==> src/rtl/cpu_ctrl_gen_if.sv <==
// cpu_ctrl_gen_if -- byte-stream and instruction-memory bus of the CPU state manager.
//   rx_*   : UART receive FIFO -> controller (valid/ready)
//   tx_*   : controller -> UART transmit FIFO (valid/ready)
//   imem_* : controller -> instruction memory write port
// master modport: the controller; slave modport: the FIFOs/imem side.
interface cpu_ctrl_gen_if #(
    parameter int BYTE_W = 8,
    parameter int WORD_W = 32,
    parameter int ADDR_W = 15
);
    logic [BYTE_W-1:0] rx_data;
    logic              rx_valid;
    logic              rx_ready;
    logic [BYTE_W-1:0] tx_data;
    logic              tx_valid;
    logic              tx_ready;
    logic              imem_we;
    logic [ADDR_W-1:0] imem_addr;
    logic [WORD_W-1:0] imem_wdata;

    modport master (
        input  rx_data, rx_valid, tx_ready,
        output rx_ready, tx_data, tx_valid, imem_we, imem_addr, imem_wdata
    );
    modport slave (
        output rx_data, rx_valid, tx_ready,
        input  rx_ready, tx_data, tx_valid, imem_we, imem_addr, imem_wdata
    );
endinterface

==> src/rtl/cpu_ctrl_gen.sv <==
// cpu_ctrl_gen -- CPU top-level state manager: program load, init, run, end.
// Receives a word count and program bytes from the UART, assembles words and
// writes them to instruction memory, acks the load, holds the core in reset
// for INIT_WAIT cycles, then counts run cycles until the core halts.
// Ports:
//   clk, rstn     clock, async active-low reset
//   usr_load      pulse: (re)start a program load (highest priority)
//   usr_rst       pulse: restart the core without reloading (RUN/END only)
//   bus           rx/tx byte handshakes and imem write port (master side)
//   cpu_rstn      core reset, high only in RUN/END
//   cpu_halt      core halted (level)
//   clock_count   RUN cycles of the last run (saturating)
//   led_stat      one-hot {IDLE,LD_SIZE,LD_DATA,ACK,INIT,RUN}; END = 0
// WORD_W must be at least 2*BYTE_W and a multiple of it.
module cpu_ctrl_gen #(
    parameter int              BYTE_W     = 8,
    parameter int              WORD_W     = 32,
    parameter int              ADDR_W     = 15,
    parameter int              INIT_WAIT  = 16,
    parameter bit              BIG_ENDIAN = 1'b1,
    parameter logic [BYTE_W-1:0] ACK_BYTE = 8'hAA
) (
    input  logic                clk,
    input  logic                rstn,
    input  logic                usr_load,
    input  logic                usr_rst,
    cpu_ctrl_gen_if.master      bus,
    output logic                cpu_rstn,
    input  logic                cpu_halt,
    output logic [31:0]         clock_count,
    output logic [5:0]          led_stat
);
    localparam int BPW  = WORD_W / BYTE_W;
    localparam int BI_W = (BPW > 1) ? $clog2(BPW) : 1;
    localparam int IW_W = (INIT_WAIT > 1) ? $clog2(INIT_WAIT) : 1;
    localparam int PW_W = WORD_W - BYTE_W;

    typedef enum logic [2:0] {
        S_IDLE, S_LD_SIZE, S_LD_DATA, S_ACK, S_INIT, S_RUN, S_END
    } st_t;

    st_t                state;
    logic [1:0]         sz_idx;
    logic [31-BYTE_W:0] size_sh;   // size bytes received so far
    logic [31:0]        n_words;
    logic [31:0]        word_idx;  // full width so oversize loads never wrap
    logic [BI_W-1:0]    byte_idx;
    logic [PW_W-1:0]    wbuf;      // bytes of the word in progress
    logic [IW_W-1:0]    init_cnt;
    logic               rx_ready_q, tx_valid_q, imem_we_q;
    logic [BYTE_W-1:0]  tx_data_q;
    logic [ADDR_W-1:0]  imem_addr_q;
    logic [WORD_W-1:0]  imem_wdata_q;

    logic               rx_fire;
    logic [31:0]        size_nx;
    logic [WORD_W-1:0]  word_nx;

    assign rx_fire = bus.rx_valid && rx_ready_q;
    assign size_nx = {size_sh, bus.rx_data};
    // Big-endian shifts new bytes in at the bottom, little-endian at the top.
    assign word_nx = BIG_ENDIAN ? {wbuf, bus.rx_data} : {bus.rx_data, wbuf};

    assign bus.rx_ready   = rx_ready_q;
    assign bus.tx_valid   = tx_valid_q;
    assign bus.tx_data    = tx_data_q;
    assign bus.imem_we    = imem_we_q;
    assign bus.imem_addr  = imem_addr_q;
    assign bus.imem_wdata = imem_wdata_q;

    function automatic logic [5:0] led_of(input st_t s);
        case (s)
            S_IDLE:    return 6'b100000;
            S_LD_SIZE: return 6'b010000;
            S_LD_DATA: return 6'b001000;
            S_ACK:     return 6'b000100;
            S_INIT:    return 6'b000010;
            S_RUN:     return 6'b000001;
            default:   return 6'b000000;
        endcase
    endfunction

    // State change: all state-derived outputs are registered alongside the
    // state, and per-state indices restart on every transition.
    task automatic go(input st_t s);
        state      <= s;
        led_stat   <= led_of(s);
        cpu_rstn   <= (s == S_RUN) || (s == S_END);
        rx_ready_q <= (s == S_LD_SIZE) || (s == S_LD_DATA);
        tx_valid_q <= (s == S_ACK);
        byte_idx   <= '0;
        sz_idx     <= '0;
        init_cnt   <= '0;
        if (s == S_ACK)  tx_data_q   <= ACK_BYTE;
        if (s == S_INIT) clock_count <= '0;
    endtask

    always_ff @(posedge clk or negedge rstn) begin
        if (!rstn) begin
            state        <= S_IDLE;
            led_stat     <= 6'b100000;
            cpu_rstn     <= 1'b0;
            clock_count  <= '0;
            sz_idx       <= '0;
            size_sh      <= '0;
            n_words      <= '0;
            word_idx     <= '0;
            byte_idx     <= '0;
            wbuf         <= '0;
            init_cnt     <= '0;
            rx_ready_q   <= 1'b0;
            tx_valid_q   <= 1'b0;
            tx_data_q    <= '0;
            imem_we_q    <= 1'b0;
            imem_addr_q  <= '0;
            imem_wdata_q <= '0;
        end else begin
            imem_we_q <= 1'b0;
            if (usr_load) begin
                go(S_LD_SIZE);
            end else begin
                case (state)
                    S_LD_SIZE: if (rx_fire) begin
                        size_sh <= size_nx[31-BYTE_W:0];
                        sz_idx  <= sz_idx + 2'd1;
                        if (sz_idx == 2'd3) begin
                            n_words  <= size_nx;
                            word_idx <= '0;
                            go((size_nx == 32'd0) ? S_ACK : S_LD_DATA);
                        end
                    end
                    S_LD_DATA: if (rx_fire) begin
                        wbuf     <= BIG_ENDIAN ? word_nx[PW_W-1:0] : word_nx[WORD_W-1:BYTE_W];
                        byte_idx <= byte_idx + 1'b1;
                        if (byte_idx == BI_W'(BPW - 1)) begin
                            byte_idx <= '0;
                            word_idx <= word_idx + 32'd1;
                            // Words past the memory depth are swallowed.
                            if (word_idx[31:ADDR_W] == '0) begin
                                imem_we_q    <= 1'b1;
                                imem_addr_q  <= word_idx[ADDR_W-1:0];
                                imem_wdata_q <= word_nx;
                            end
                            if (word_idx == n_words - 32'd1) go(S_ACK);
                        end
                    end
                    S_ACK: if (tx_valid_q && bus.tx_ready) go(S_INIT);
                    S_INIT: begin
                        if (init_cnt == IW_W'(INIT_WAIT - 1)) go(S_RUN);
                        else init_cnt <= init_cnt + 1'b1;
                    end
                    S_RUN: begin
                        if (usr_rst) go(S_INIT);
                        else if (cpu_halt) go(S_END);
                        else if (clock_count != 32'hFFFF_FFFF) clock_count <= clock_count + 32'd1;
                    end
                    S_END: if (usr_rst) go(S_INIT);
                    S_IDLE: ;
                    default: go(S_IDLE);
                endcase
            end
        end
    end
endmodule

==> src/flat_wrapper.sv <==
// flat-port wrapper written by rule: the top's interface ports become plain ports
module cpu_ctrl_gen_flat 
#(
    parameter int              BYTE_W     = 8,
    parameter int              WORD_W     = 32,
    parameter int              ADDR_W     = 15,
    parameter int              INIT_WAIT  = 16,
    parameter bit              BIG_ENDIAN = 1'b1,
    parameter logic [BYTE_W-1:0] ACK_BYTE = 8'hAA
)
  (clk, rstn, usr_load, usr_rst, cpu_rstn, cpu_halt, clock_count, led_stat, bus_rx_data, bus_rx_valid, bus_tx_ready, bus_rx_ready, bus_tx_data, bus_tx_valid, bus_imem_we, bus_imem_addr, bus_imem_wdata);
  cpu_ctrl_gen_if #(.BYTE_W(BYTE_W), .WORD_W(WORD_W), .ADDR_W(ADDR_W)) bus_i ();
  input  logic clk;
  input  logic rstn;
  input  logic usr_load;
  input  logic usr_rst;
  output logic cpu_rstn;
  input  logic cpu_halt;
  output logic [31:0] clock_count;
  output logic [5:0] led_stat;
  input wire logic [$bits(bus_i.rx_data)-1:0] bus_rx_data;
  input wire logic [$bits(bus_i.rx_valid)-1:0] bus_rx_valid;
  input wire logic [$bits(bus_i.tx_ready)-1:0] bus_tx_ready;
  output wire logic [$bits(bus_i.rx_ready)-1:0] bus_rx_ready;
  output wire logic [$bits(bus_i.tx_data)-1:0] bus_tx_data;
  output wire logic [$bits(bus_i.tx_valid)-1:0] bus_tx_valid;
  output wire logic [$bits(bus_i.imem_we)-1:0] bus_imem_we;
  output wire logic [$bits(bus_i.imem_addr)-1:0] bus_imem_addr;
  output wire logic [$bits(bus_i.imem_wdata)-1:0] bus_imem_wdata;
  assign bus_i.rx_data = bus_rx_data;
  assign bus_i.rx_valid = bus_rx_valid;
  assign bus_i.tx_ready = bus_tx_ready;
  assign bus_rx_ready = bus_i.rx_ready;
  assign bus_tx_data = bus_i.tx_data;
  assign bus_tx_valid = bus_i.tx_valid;
  assign bus_imem_we = bus_i.imem_we;
  assign bus_imem_addr = bus_i.imem_addr;
  assign bus_imem_wdata = bus_i.imem_wdata;
  cpu_ctrl_gen #(.BYTE_W(BYTE_W), .WORD_W(WORD_W), .ADDR_W(ADDR_W), .INIT_WAIT(INIT_WAIT), .BIG_ENDIAN(BIG_ENDIAN), .ACK_BYTE(ACK_BYTE)) u_core (.clk(clk), .rstn(rstn), .usr_load(usr_load), .usr_rst(usr_rst), .bus(bus_i), .cpu_rstn(cpu_rstn), .cpu_halt(cpu_halt), .clock_count(clock_count), .led_stat(led_stat));
endmodule
==> config.mk <==
export PLATFORM = ihp-sg13g2
export DESIGN_NAME = cpu_ctrl_gen_flat
export DESIGN_NICKNAME = d
export VERILOG_FILES = /design/src/rtl/cpu_ctrl_gen_if.sv /design/src/rtl/cpu_ctrl_gen.sv /design/src/flat_wrapper.sv
export SDC_FILE = /design/constraint.sdc
export NUM_CORES = 1
export LEC_CHECK = 0
export BUFFER_PORTS_ARGS = -buffer_cell sg13g2_buf_1
export CAP_MARGIN = 10
export CORE_MARGIN = 18
export CORE_UTILIZATION = 25
export DETAILED_ROUTE_END_ITERATION = 8
export PLACE_DENSITY = 0.49
export SLEW_MARGIN = 20
export SYNTH_ARGS = -nofsm -noshare
export SYNTH_HDL_FRONTEND = slang
export SYNTH_SLANG_ARGS = --single-unit
export TNS_END_PERCENT = 1
==> constraint.sdc <==
create_clock -name clk -period 5.7 [get_ports clk]
set_input_delay 0 -clock clk [delete_from_list [all_inputs] [get_ports clk]]
set_output_delay 0 -clock clk [all_outputs]
set_load 0.01 [all_outputs]
==> ihp-sg13g2_excerpts/config.mk <==
# Excerpt of ihp-sg13g2/config.mk
# The design's config.mk overrides what is set with ?=.
export DONT_USE_CELLS += \
sg13g2_lgcp_1 \
sg13g2_sighold \
sg13g2_slgcp_1 \
sg13g2_dfrbp_2
export MIN_ROUTING_LAYER    ?= Metal2
export MAX_ROUTING_LAYER    ?= Metal5
==> ihp-sg13g2_excerpts/tech.lef <==
# Excerpt of ihp-sg13g2/lef/sg13g2_tech.lef
LAYER Metal1
  TYPE ROUTING ;
  DIRECTION HORIZONTAL ;
  PITCH 0.42 ;
  WIDTH 0.16 ;
END Metal1
LAYER Metal2
  TYPE ROUTING ;
  DIRECTION VERTICAL ;
  PITCH 0.48 ;
  WIDTH 0.20 ;
END Metal2
LAYER Metal3
  TYPE ROUTING ;
  DIRECTION HORIZONTAL ;
  PITCH 0.42 ;
  WIDTH 0.20 ;
END Metal3
LAYER Metal4
  TYPE ROUTING ;
  DIRECTION VERTICAL ;
  PITCH 0.48 ;
  WIDTH 0.20 ;
END Metal4
LAYER Metal5
  TYPE ROUTING ;
  DIRECTION HORIZONTAL ;
  PITCH 0.42 ;
  WIDTH 0.20 ;
END Metal5
# Excerpt of ihp-sg13g2/lef/sg13g2_stdcell.lef
SITE CoreSite
  CLASS CORE ;
  SIZE 0.48 BY 3.78 ;
END CoreSite
==> ihp-sg13g2_excerpts/setRC.tcl <==
# Excerpt of ihp-sg13g2/setRC.tcl
# kohm/um and pF/um, for estimates until the routed wires are extracted.
set_layer_rc -layer Metal2 -resistance 2.53519E-03 -capacitance 1.69121E-04
set_layer_rc -layer Metal3 -resistance 1.54329E-03 -capacitance 1.82832E-04
set_layer_rc -layer Metal4 -resistance 6.31424E-04 -capacitance 1.66454E-04
set_layer_rc -layer Metal5 -resistance 6.84051E-04 -capacitance 8.57431E-05
set_wire_rc -signal -resistance 2.07259E-03 -capacitance 1.73072E-04
set_wire_rc -clock -resistance 2.48603E-03 -capacitance 1.44812E-04
==> ihp-sg13g2_excerpts/cells.lib <==
/* Parts of the Liberty data used for synthesis and timing (excerpt, values as in the source). It
   holds, for a selection of cell families, the type with the most instances after synthesis of the
   first run. Some cells of the worst setup path after layout of the first run are included. Delay
   tables are given for some arcs of that path. The other tables are samples, cut to their first
   index points. Other cells, attributes and tables are omitted. */
/* ihp-sg13g2/lib/sg13g2_stdcell_typ_1p20V_25C.lib */
library (sg13g2_stdcell_typ_1p20V_25C) {
  delay_model : table_lookup;
  capacitive_load_unit (1,pf);
  leakage_power_unit : "1pW";
  time_unit : "1ns";
  voltage_unit : "1V";
  nom_temperature : 25;
  nom_voltage : 1.2;
  operating_conditions (sg13g2_stdcell_typ_1p20V_25C) {
    process : 1;
    temperature : 25;
    voltage : 1.2;
  }
  lu_table_template (TIMING_DELAY_7x7ds1) {
    variable_1 : input_net_transition;
    variable_2 : total_output_net_capacitance;
  }
  power_lut_template (passive_POWER_7x1ds1) {
    variable_1 : input_transition_time;
  }
  cell (sg13g2_buf_1) {
    area : 7.2576;
    cell_leakage_power : 110.317;
    pin (X) {
      direction : "output";
      function : "A";
      max_capacitance : 0.3;
    }
    pin (A) {
      direction : "input";
      capacitance : 0.00226339;
    }
  }
  cell (sg13g2_dfrbpq_1) {
    area : 48.9888;
    cell_leakage_power : 510.516;
    pin (Q) {
      direction : "output";
      function : "IQ";
      max_capacitance : 0.3;
    }
    pin (CLK) {
      direction : "input";
      capacitance : 0.00276968;
      internal_power () {
        rise_power (passive_POWER_7x1ds1) {
          index_1 ("0.0186, 0.0966");
          values ( \
            "0.0110468, 0.0106605" \
          );
        }
      }
    }
    pin (D) {
      direction : "input";
      capacitance : 0.00141962;
    }
    pin (RESET_B) {
      direction : "input";
      capacitance : 0.00508666;
    }
    ff (IQ,IQN) {
      clear : "RESET_B'";
      clocked_on : "CLK";
      next_state : "D";
    }
  }
  cell (sg13g2_mux2_1) {
    area : 18.144;
    cell_leakage_power : 246.339;
    pin (X) {
      direction : "output";
      function : "(!S*A0)+(S*A1)";
      max_capacitance : 0.3;
    }
    pin (A0) {
      direction : "input";
      capacitance : 0.00278055;
    }
    pin (A1) {
      direction : "input";
      capacitance : 0.00288461;
    }
    pin (S) {
      direction : "input";
      capacitance : 0.00505031;
    }
  }
  cell (sg13g2_o21ai_1) {
    area : 9.072;
    cell_leakage_power : 126.64;
    pin (Y) {
      direction : "output";
      function : "!((A1+A2)*B1)";
      max_capacitance : 0.3;
      timing () {
        related_pin : "A1";
        timing_sense : negative_unate;
        timing_type : combinational;
        cell_rise (TIMING_DELAY_7x7ds1) {
          index_1 ("0.0186, 0.0966, 0.174, 0.3294, 0.6408, 1.263, 2.5074");
          index_2 ("0.001, 0.0234, 0.039, 0.0648, 0.108, 0.18, 0.3");
          values ( \
            "0.0668415, 0.223627, 0.330984, 0.508018, 0.804765, 1.29807, 2.12143", \
            "0.0953483, 0.256032, 0.363672, 0.540956, 0.837477, 1.33134, 2.15476", \
            "0.113884, 0.283765, 0.391799, 0.569293, 0.86581, 1.36012, 2.18272", \
            "0.14018, 0.334521, 0.447091, 0.626565, 0.923634, 1.41808, 2.24234", \
            "0.177062, 0.419033, 0.545726, 0.737104, 1.04045, 1.5361, 2.35958", \
            "0.230108, 0.545586, 0.69841, 0.92049, 1.25197, 1.76604, 2.59242", \
            "0.311662, 0.729801, 0.929623, 1.20332, 1.59581, 2.17108, 3.04503" \
          );
        }
      }
    }
    pin (A1) {
      direction : "input";
      capacitance : 0.00337155;
    }
    pin (A2) {
      direction : "input";
      capacitance : 0.0033406;
    }
    pin (B1) {
      direction : "input";
      capacitance : 0.00320963;
    }
  }
  cell (sg13g2_or2_1) {
    area : 9.072;
    pin (X) {
      direction : "output";
      function : "(A+B)";
      max_capacitance : 0.3;
      timing () {
        related_pin : "A";
        timing_sense : positive_unate;
        timing_type : combinational;
        cell_fall (TIMING_DELAY_7x7ds1) {
          index_1 ("0.0186, 0.0966, 0.174, 0.3294, 0.6408, 1.263, 2.5074");
          index_2 ("0.001, 0.0234, 0.039, 0.0648, 0.108, 0.18, 0.3");
          values ( \
            "0.0927283, 0.157376, 0.193404, 0.251186, 0.347438, 0.507274, 0.773598", \
            "0.122088, 0.187558, 0.223618, 0.281505, 0.377676, 0.537585, 0.803749", \
            "0.142595, 0.209748, 0.246085, 0.304107, 0.400403, 0.56034, 0.826462", \
            "0.172335, 0.242905, 0.279786, 0.338107, 0.434607, 0.594686, 0.861024", \
            "0.213307, 0.291009, 0.328787, 0.387454, 0.484162, 0.64445, 0.910705", \
            "0.26711, 0.357022, 0.396859, 0.456482, 0.553222, 0.713341, 0.979829", \
            "0.336375, 0.446058, 0.490839, 0.553883, 0.653295, 0.813734, 1.08136" \
          );
        }
      }
    }
    pin (A) {
      direction : "input";
      capacitance : 0.00246875;
    }
    pin (B) {
      direction : "input";
      capacitance : 0.00229712;
    }
  }
}
=== Cells and area after synthesis of the first run, for the excerpt's cell types ===
{| class="wikitable"
|+ Cells by type
! cell type !! number !! total area (sq um)
|-
| dfrbpq_1 || 212 || 10385.6
|-
| mux2_1 || 134 || 2431.3
|-
| o21ai_1 || 103 || 934.4
|-
| buf_1 || 67 || 486.3
|-
| or2_1 || 4 || 36.3
|-
| other types (36) || 548 || 5589.8
|-
| all cells || 1068 || 19863.6
|}

=== Slew, load and delay along the final worst setup path of the first run ===
With extracted wires. A load is pins plus wire; the timer also models wire resistance, so a delay can differ from the table's value at that load.

* Path kind: register -> register
* Clock arrival at the launching flip-flop: 0.2468 ns

{| class="wikitable"
|+ Arc by arc
! cell type !! timing arc !! edge in and out !! wire delay to the input (ns) !! input slew (ns) !! load (pF) !! cell delay (ns)
|-
| dfrbpq_1 || CLK->Q || rise->fall || 0.0000 || 0.0241 || 0.0272 || 0.2201
|-
| nor4_2 || A->Y || fall->rise || 0.0004 || 0.0891 || 0.0272 || 0.2914
|-
| nand4_1 || A->Y || rise->fall || 0.0004 || 0.2783 || 0.0161 || 0.2698
|-
| buf_1 || A->X || fall->fall || 0.0002 || 0.2372 || 0.0393 || 0.2113
|-
| or2_1 || A->X || fall->fall || 0.0006 || 0.1280 || 0.0136 || 0.1674
|-
| mux2_1 || S->X || fall->fall || 0.0002 || 0.0592 || 0.0037 || 0.1321
|-
| a221oi_1 || A2->Y || fall->rise || 0.0000 || 0.0377 || 0.0044 || 0.1564
|-
| nand4_1 || D->Y || rise->fall || 0.0000 || 0.1243 || 0.0119 || 0.2040
|-
| o21ai_1 || A1->Y || fall->rise || 0.0002 || 0.1725 || 0.0476 || 0.4490
|-
| nand2_2 || B->Y || rise->fall || 0.0019 || 0.4868 || 0.0461 || 0.2907
|-
| mux2_1 || S->X || fall->rise || 0.0009 || 0.2194 || 0.0048 || 0.1900
|}

* Arrival: 2.8337 ns
* Data required time: 5.8301 ns
* Slack: 2.9964 ns

==> results of run 1 <==
[Yosys cell counts, drive strengths merged (5+ instances only)]
cell type	number	share of area
a21o	11	0.0070
xnor2	24	0.018
dfrbpq	212	0.52
nor2	66	0.025
nor3	32	0.015
inv	33	0.0094
or2	5	0.0024
nand4	26	0.014
nand2b	19	0.0087
and4	10	0.0074
and3	11	0.0070
a21oi	49	0.023
a221oi	5	0.0037
nor4	35	0.022
and2	29	0.013
buf	105	0.056
nand2	70	0.026
or4	6	0.0046
nor2b	8	0.0037
nand3	37	0.017
a22oi	11	0.0060
xor2	13	0.0095
o21ai	103	0.047
mux2	135	0.12
nand3b	9	0.0058
[worst max-delay path: cells and delay by family, from the launching register on]
family | cells | cell delay (ns)
buffers and inverters | 1 | 0.21
muxes | 2 | 0.32
and+or+nand+nor | 5 | 1.22
AOI/OAI and AO/OA | 2 | 0.61
DFF | 1 | 0.22
[power breakdown]
part / switching, mW / total [mW] / internal [mW]
Sequential: 0.197 / 2.58 / 2.38
Clock: 0.451 / 1.30 / 0.844
Combinational: 0.366 / 0.714 / 0.348
Total: 1.01 / 4.59 / 3.58
[logic make-up after synthesis]
group | after synthesis
compound gates | 179
buf+inv | 138
simple gates | 366
xor+xnor | 37
mux | 135
flops | 212
other cells | 1
[cells in the final DEF (no fill, tap or decap), drive strengths merged, types with 6 or more instances in the layout]
cell type,n
and3,11
xor2,13
a22oi,11
a21o,11
nor2b,8
or4,6
nand2,70
and2,29
nor4,35
nand2b,19
a21oi,49
nand4,26
nand3b,9
xnor2,24
nor2,66
dfrbpq,212
inv,34
mux2,135
buf,223
nor3,32
and4,10
nand3,37
o21ai,103
[metrics by stage]
step	instances	setup WS (ns)	hold slack, ns	area [um2]	power (mW)
2_1_floorplan	1071	3.79	0.0956	19900	3.14
3_3_place_gp	1156	3.02	0.250	20200	3.31
3_5_place_dp	1156	2.97	0.250	20200	3.32
4_1_cts	1190	2.94	0.00269	21700	4.62
5_1_grt	1190	2.69	0.0261	21700	4.77
6_report	1190	3.00	0.0231	21700	4.59
[sequential cells by signal (all words and copies together) (netlist names), 6 cells and up]
name,cells
u_core.clock_count,32
u_core.wbuf,24
u_core.n_words,32
u_core.led_stat,6
u_core.bus.imem_wdata,32
u_core.size_sh,24
u_core.word_idx,32
u_core.bus.imem_addr,15
[path summary, 6_finish.rpt]
kind,startpoint,endpoint,slack (ns),cells past startpoint
setup / recovery,u_core.n_words[1],u_core.led_stat[0],3.00,10
hold / removal,bus_rx_data[6],u_core.n_words[6],0.02,3
setup reg to reg,u_core.n_words[1],u_core.led_stat[0],3.00,10
hold reg to reg,u_core.init_cnt[3],u_core.init_cnt[3],0.29,2
max in group asynchronous,rstn,u_core.word_idx[22],4.26,7
min in group asynchronous,rstn,u_core.clock_count[25],0.05,1
[metal layers]
layer | wire, um | share of wire | up-vias
Metal1 | - | - | 4140
Metal2 | 20300 | 0.50 | 3652
Metal3 | 19700 | 0.49 | 93
Metal4 | 305 | 0.0076 | 4
Metal5 | 21 | 0.00052 | -
[final cells by class]
class	instances	area, um2	area share
tie cells	4	29.0	0.00134
multi-input cells	717	8180	0.377
clock inverters	1	10.9	0.000502
repair buffers	190	1380	0.0636
flip-flops and latches	212	10400	0.479
clock buffers	33	1500	0.0691
inverters	33	187	0.00863
==> metrics.md, run 1 <==
| Metric | Value |
|---|---|
| Max-cap violations | `0` |
| Peak VDD IR | `2.18 mV` |
| Largest net degree at the start of global routing | `9` |
| Compound-Gate Fraction of Synth Area | `0.0872` |
| Unrepaired setup endpoints after global routing | `no` |
| Metal3 Use GR | `0.0915` |
| IO Count | `112` |
| Mux share of post-synthesis cell area | `0.123` |
| First-pass GRT wire length | `61100 um` |
| Global routing usage on Metal2 | `0.116` |
| CTS Root Buffer Type | `buf_16` |
| Slew HR | `0.672` |
| CP max stage cell | `o21ai_1` |
| Vias | `7889` |
| Num CTS Buffers | `32` |
| Area share of and/or/nand/nor cells after synthesis | `0.174` |
| Post-Route WL | `40400 um` |
| Tap Count | `0` |
| Hold Vio Cnt, Final | `0` |
| Initial Utilization | `0.252` |
| First-pass detailed-route iteration total | `4` |
| Initial DRC Count | `352` |
| Site Rows | `74` |
| Tcrit/Tclk final | `0.474` |
| Chip Height | `318 um` |
| Gr busiest metal | `Metal2` |
| Ant diodes | `0` |
| Clk slew on worst S/H paths | `0.03 ns` |
| Leakage power figure | `3670 nW` |
| Slew Limit Fails | `0` |
| Post-DP HPWL | `31100 um` |
| CTS Hold Bufs | `0` |
| Max-fanout violation count | `0` |
| Crit start category | `flip-flop` |
| CP Data Required Time | `5.83 ns` |
| WP data arrival | `2.83 ns` |
| Fraction of the yosys area taken by sequential cells | `0.523` |
| Wire length per cell | `33.9 um` |
| Global-route usage over all layers | `0.0514` |
| Core area | `78700 um2` |
| Crit Path Class | `reg2reg` |
| Clock Path Buffers | `3` |
| Setup Skew | `0.0119 ns` |
| Syn Std Cell Area | `19900 um2` |
| GPL Wtd Cong | `0.525` |
| Critical path fanouts, max | `8` |
| DIE WIDTH | `318 um` |
| Crit-path cells | `nor4_2 -> nand4_1 -> buf_1 -> or2_1 -> mux2_1 -> a221oi_1 -> nand4_1 -> o21ai_1 -> nand2_2 -> mux2_1` |
| PD cells | `212 nW/um2` |
| Htree depth | `2` |
| CTS tree | `done` |
| Worst skew pair latency | `0.26 ns` |
| Yosys warnings | `1` |
| CTS resizes | `0` |
| Slew at the pin closest to its max-slew limit | `0.822 ns` |
| Nets | `1205` |
| GR Util Metal4 | `0` |
| XOR/XNOR Fraction of Synth Area | `0.0270` |
| Post-CTS setup repair buffer count | `0` |
| Antenna Nets Post-Route | `0` |
| Final setup viols | `0` |
| Synthesis-stage register bit count | `212` |
| Worst setup EP type | `flip-flop` |
| Overflow after GRT | `0` |
| Port bufs | `107` |
| Area delta synth->final | `9.07%` |
| Vias in the first global route | `8382` |
| CTS sink cnt | `212` |
| Fillers | `5255` |
| Distinct cells, synth | `41` |
| Top_reg_cell synth | `dfrbpq_1` |
| Maximum clock rate | `370 MHz` |
| Tmin final | `2.70 ns` |
| Slowest Stage Delay on Critical Path | `0.45 ns` |
| Status | `finished clean` |
| Avg Inst Size Synth | `18.6 um2` |
| Final Util | `0.275` |
| Via-to-Cell Ratio | `6.63` |
| DRC viols | `0` |
| Hold Path Class | `in2reg` |
| DIE AREA | `101000 um2` |
| TNS Setup | `0 ns` |
| Share of layout cells above drive strength 1 | `0.0487` |
| Initial antenna violation count | `0` |
| Synth Instances | `1068` |
| Largest family of logic cells by synthesized area | `simple AND/OR/NAND/NOR gates` |
Note: power is estimated with default switching activity, not from simulation.
==> inputs of run 2 (changes only) <==
Clock period 5.7 ns to 2.5 ns, I/O delays scaled along.
==> run 2 against run 1 <==
Against the previous run: worst hold slack improved by 0.0028 ns; die area unchanged; clock power rose by 130%; sequential cell count unchanged; critical endpoint is now u_core.init_cnt[0].
==> metrics.md, run 2 (synthesized netlist as in run 1, its figures left out) <==
| Metric | Value |
|---|---|
| Core area | `78700 um2` |
| CTS Hold Bufs | `0` |
| IO Count | `112` |
| Hold Path Class | `in2reg` |
| Post-Route WL | `40300 um` |
| Nets | `1222` |
| Worst reg2reg setup slack | `0.17 ns` |
| First-pass detailed-route iteration total | `4` |
| Port bufs | `107` |
| Global routing usage on Metal2 | `0.115` |
| Fin area | `21800 um2` |
| Vias | `7902` |
| Combinational share of power | `0.156` |
| Critical path fanouts, max | `8` |
| Num CTS Buffers | `32` |
| FF-to-FF End | `u_core.init_cnt[0]` |
| Sw Ratio | `0.220` |
| Hold Vio Cnt, Final | `0` |
| Seq pwr share | `0.562` |
| Most frequent cells in the layout | `dfrbpq_1, buf_1, mux2_1, o21ai_1, nand2_1` |
| Final instance count without filler cells | `1207` |
| FF-to-FF Start | `u_core.n_words[5]` |
| Metal3 Use GR | `0.0926` |
| Internal power | `8.17 mW` |
| Leakage power figure | `3660 nW` |
| Initial Utilization | `0.252` |
| CTS Root Buffer Type | `buf_16` |
| DIE AREA | `101000 um2` |
| Ant diodes | `0` |
| Tmin final | `2.33 ns` |
| CP Data Required Time | `2.63 ns` |
| Tap Count | `0` |
| Site Rows | `74` |
| Via-to-Cell Ratio | `6.55` |
| Gr busiest metal | `Metal2` |
| Share of layout cells above drive strength 1 | `0.0597` |
| DIE WIDTH | `318 um` |
| Max-fanout violation count | `0` |
| PD cells | `480 nW/um2` |
| Global-route usage over all layers | `0.0514` |
| Worst setup EP type | `flip-flop` |
| Overflow after GRT | `0` |
| Critical Path Sink | `u_core.init_cnt[0]` |
| Crit Path Class | `reg2reg` |
| Clk slew on worst S/H paths | `0.03 ns` |
| Final hold slack | `0.0259 ns` |
| Final setup viols | `0` |
| GPL Wtd Cong | `0.517` |
| Wire length per cell | `33.4 um` |
| Initial DRC Count | `309` |
| DRC viols | `0` |
| Setup Skew | `0.0101 ns` |
| Slew at the pin closest to its max-slew limit | `0.401 ns` |
| Clock Path Buffers | `3` |
| Clk pwr share | `0.283` |
| Initial antenna violation count | `0` |
| Max-cap violations | `0` |
| Slew HR | `0.840` |
| WP data arrival | `2.46 ns` |
| Post-DP HPWL | `31100 um` |
| Worst skew pair latency | `0.26 ns` |
| Antenna Nets Post-Route | `0` |
| CTS sink cnt | `212` |
| Vias in the first global route | `8402` |
| Placed cell count | `1172` |
| Chip Height | `318 um` |
| CTS tree | `done` |
| GR Util Metal4 | `0` |
| Crit path launch | `u_core.n_words[5]` |
| Maximum clock rate | `430 MHz` |
| Unrepaired setup endpoints after global routing | `no` |
| Area delta synth->final | `9.87%` |
| Path depth of the worst reg2reg path | `12` |
| First-pass GRT wire length | `61200 um` |
| Slew Limit Fails | `0` |
| Tcrit/Tclk final | `0.930` |
| Status | `finished clean` |
| TNS Setup | `0 ns` |
| Crit start category | `flip-flop` |
| Htree depth | `2` |
| Pwr Total | `10.5 mW` |
| Largest net degree at the start of global routing | `9` |
| Peak VDD IR | `3.79 mV` |
| P_sw | `2.30 mW` |
| Most common cell after layout, fill and taps aside | `dfrbpq_1` |
| Placed instance area | `20300 um2` |
-- run 2: cell count changes in the layout (fill, tap and decap cells not counted), sizes merged --
cell | before | now
buf | 223 | 240
-- run 2: cell type report --
type	count	area, um2
sequential	212	10400
multi-input combinational	717	8180
inverter	33	187
timing repair buffer	207	1540
fill	5236	56900
clock buffer	33	1500
clock inverter	1	10.9
tie	4	29.0
-- run 2: power by group through the flow --
| stage | clock network [mW] | logic, mW | registers, mW |
|---|---|---|---|
| 2_1_floorplan | 0 | 1.45 | 5.72 |
| 3_3_place_gp | 0 | 1.63 | 5.93 |
| 3_5_place_dp | 0 | 1.63 | 5.94 |
| 4_1_cts | 3.01 | 1.64 | 5.90 |
| 5_1_grt | 3.14 | 1.80 | 5.96 |
| 6_report | 2.96 | 1.63 | 5.88 |
-- run 2: how the worst min path moves through the flow --
stage | start | end | slack [ns] | depth (start not counted)
global route | bus_rx_data[7] | u_core.n_words[7] | 0.04 | 2
CTS | bus_rx_data[6] | u_core.n_words[6] | 0.004 | 3
finish | bus_rx_data[6] | u_core.n_words[6] | 0.03 | 3
floorplan | rstn | u_core.bus.imem_addr[0] | 0.1 | 0
global placement | u_core.bus.imem_wdata[6] | bus_imem_wdata[6] | 0.25 | 1
detailed placement | u_core.bus.imem_wdata[22] | bus_imem_wdata[22] | 0.25 | 1
-- run 2: worst max-delay path, cell delays in order (launching register included) --
cell and delay [ns]:
dfrbpq_1 0.23, nor4_2 0.23, nand4_1 0.24, buf_2 0.18
or2_1 0.15, mux2_1 0.14, a221oi_1 0.17, nand4_1 0.22
o21ai_1 0.13, buf_2 0.12, buf_1 0.14, nand3b_1 0.12
mux2_1 0.12
-- run 2: routing by layer --
metal   vias to the layer above  routed length [um]
Metal4                        2                 398
Metal1                     4169                   -
Metal2                     3651               19900
Metal5                        -                   2
Metal3                       80               20000
-- run 2: what timing repair did --
item                                    CTS  global route
endpoints found under the setup margin    0            10
setup buffers                             0             1
hold endpoints to repair                  0             0
resized for setup                         0             0
-- run 2: through the flow --
| stage | setup slack (ns) | util |
|---|---|---|
| 6_report | 0.175 | 0.277 |
| 5_1_grt | 0.00552 | 0.277 |
| 4_1_cts | 0.119 | 0.277 |
| 3_5_place_dp | 0.142 | 0.258 |
| 3_3_place_gp | 0.140 | 0.258 |
| 2_1_floorplan | 0.594 | - |
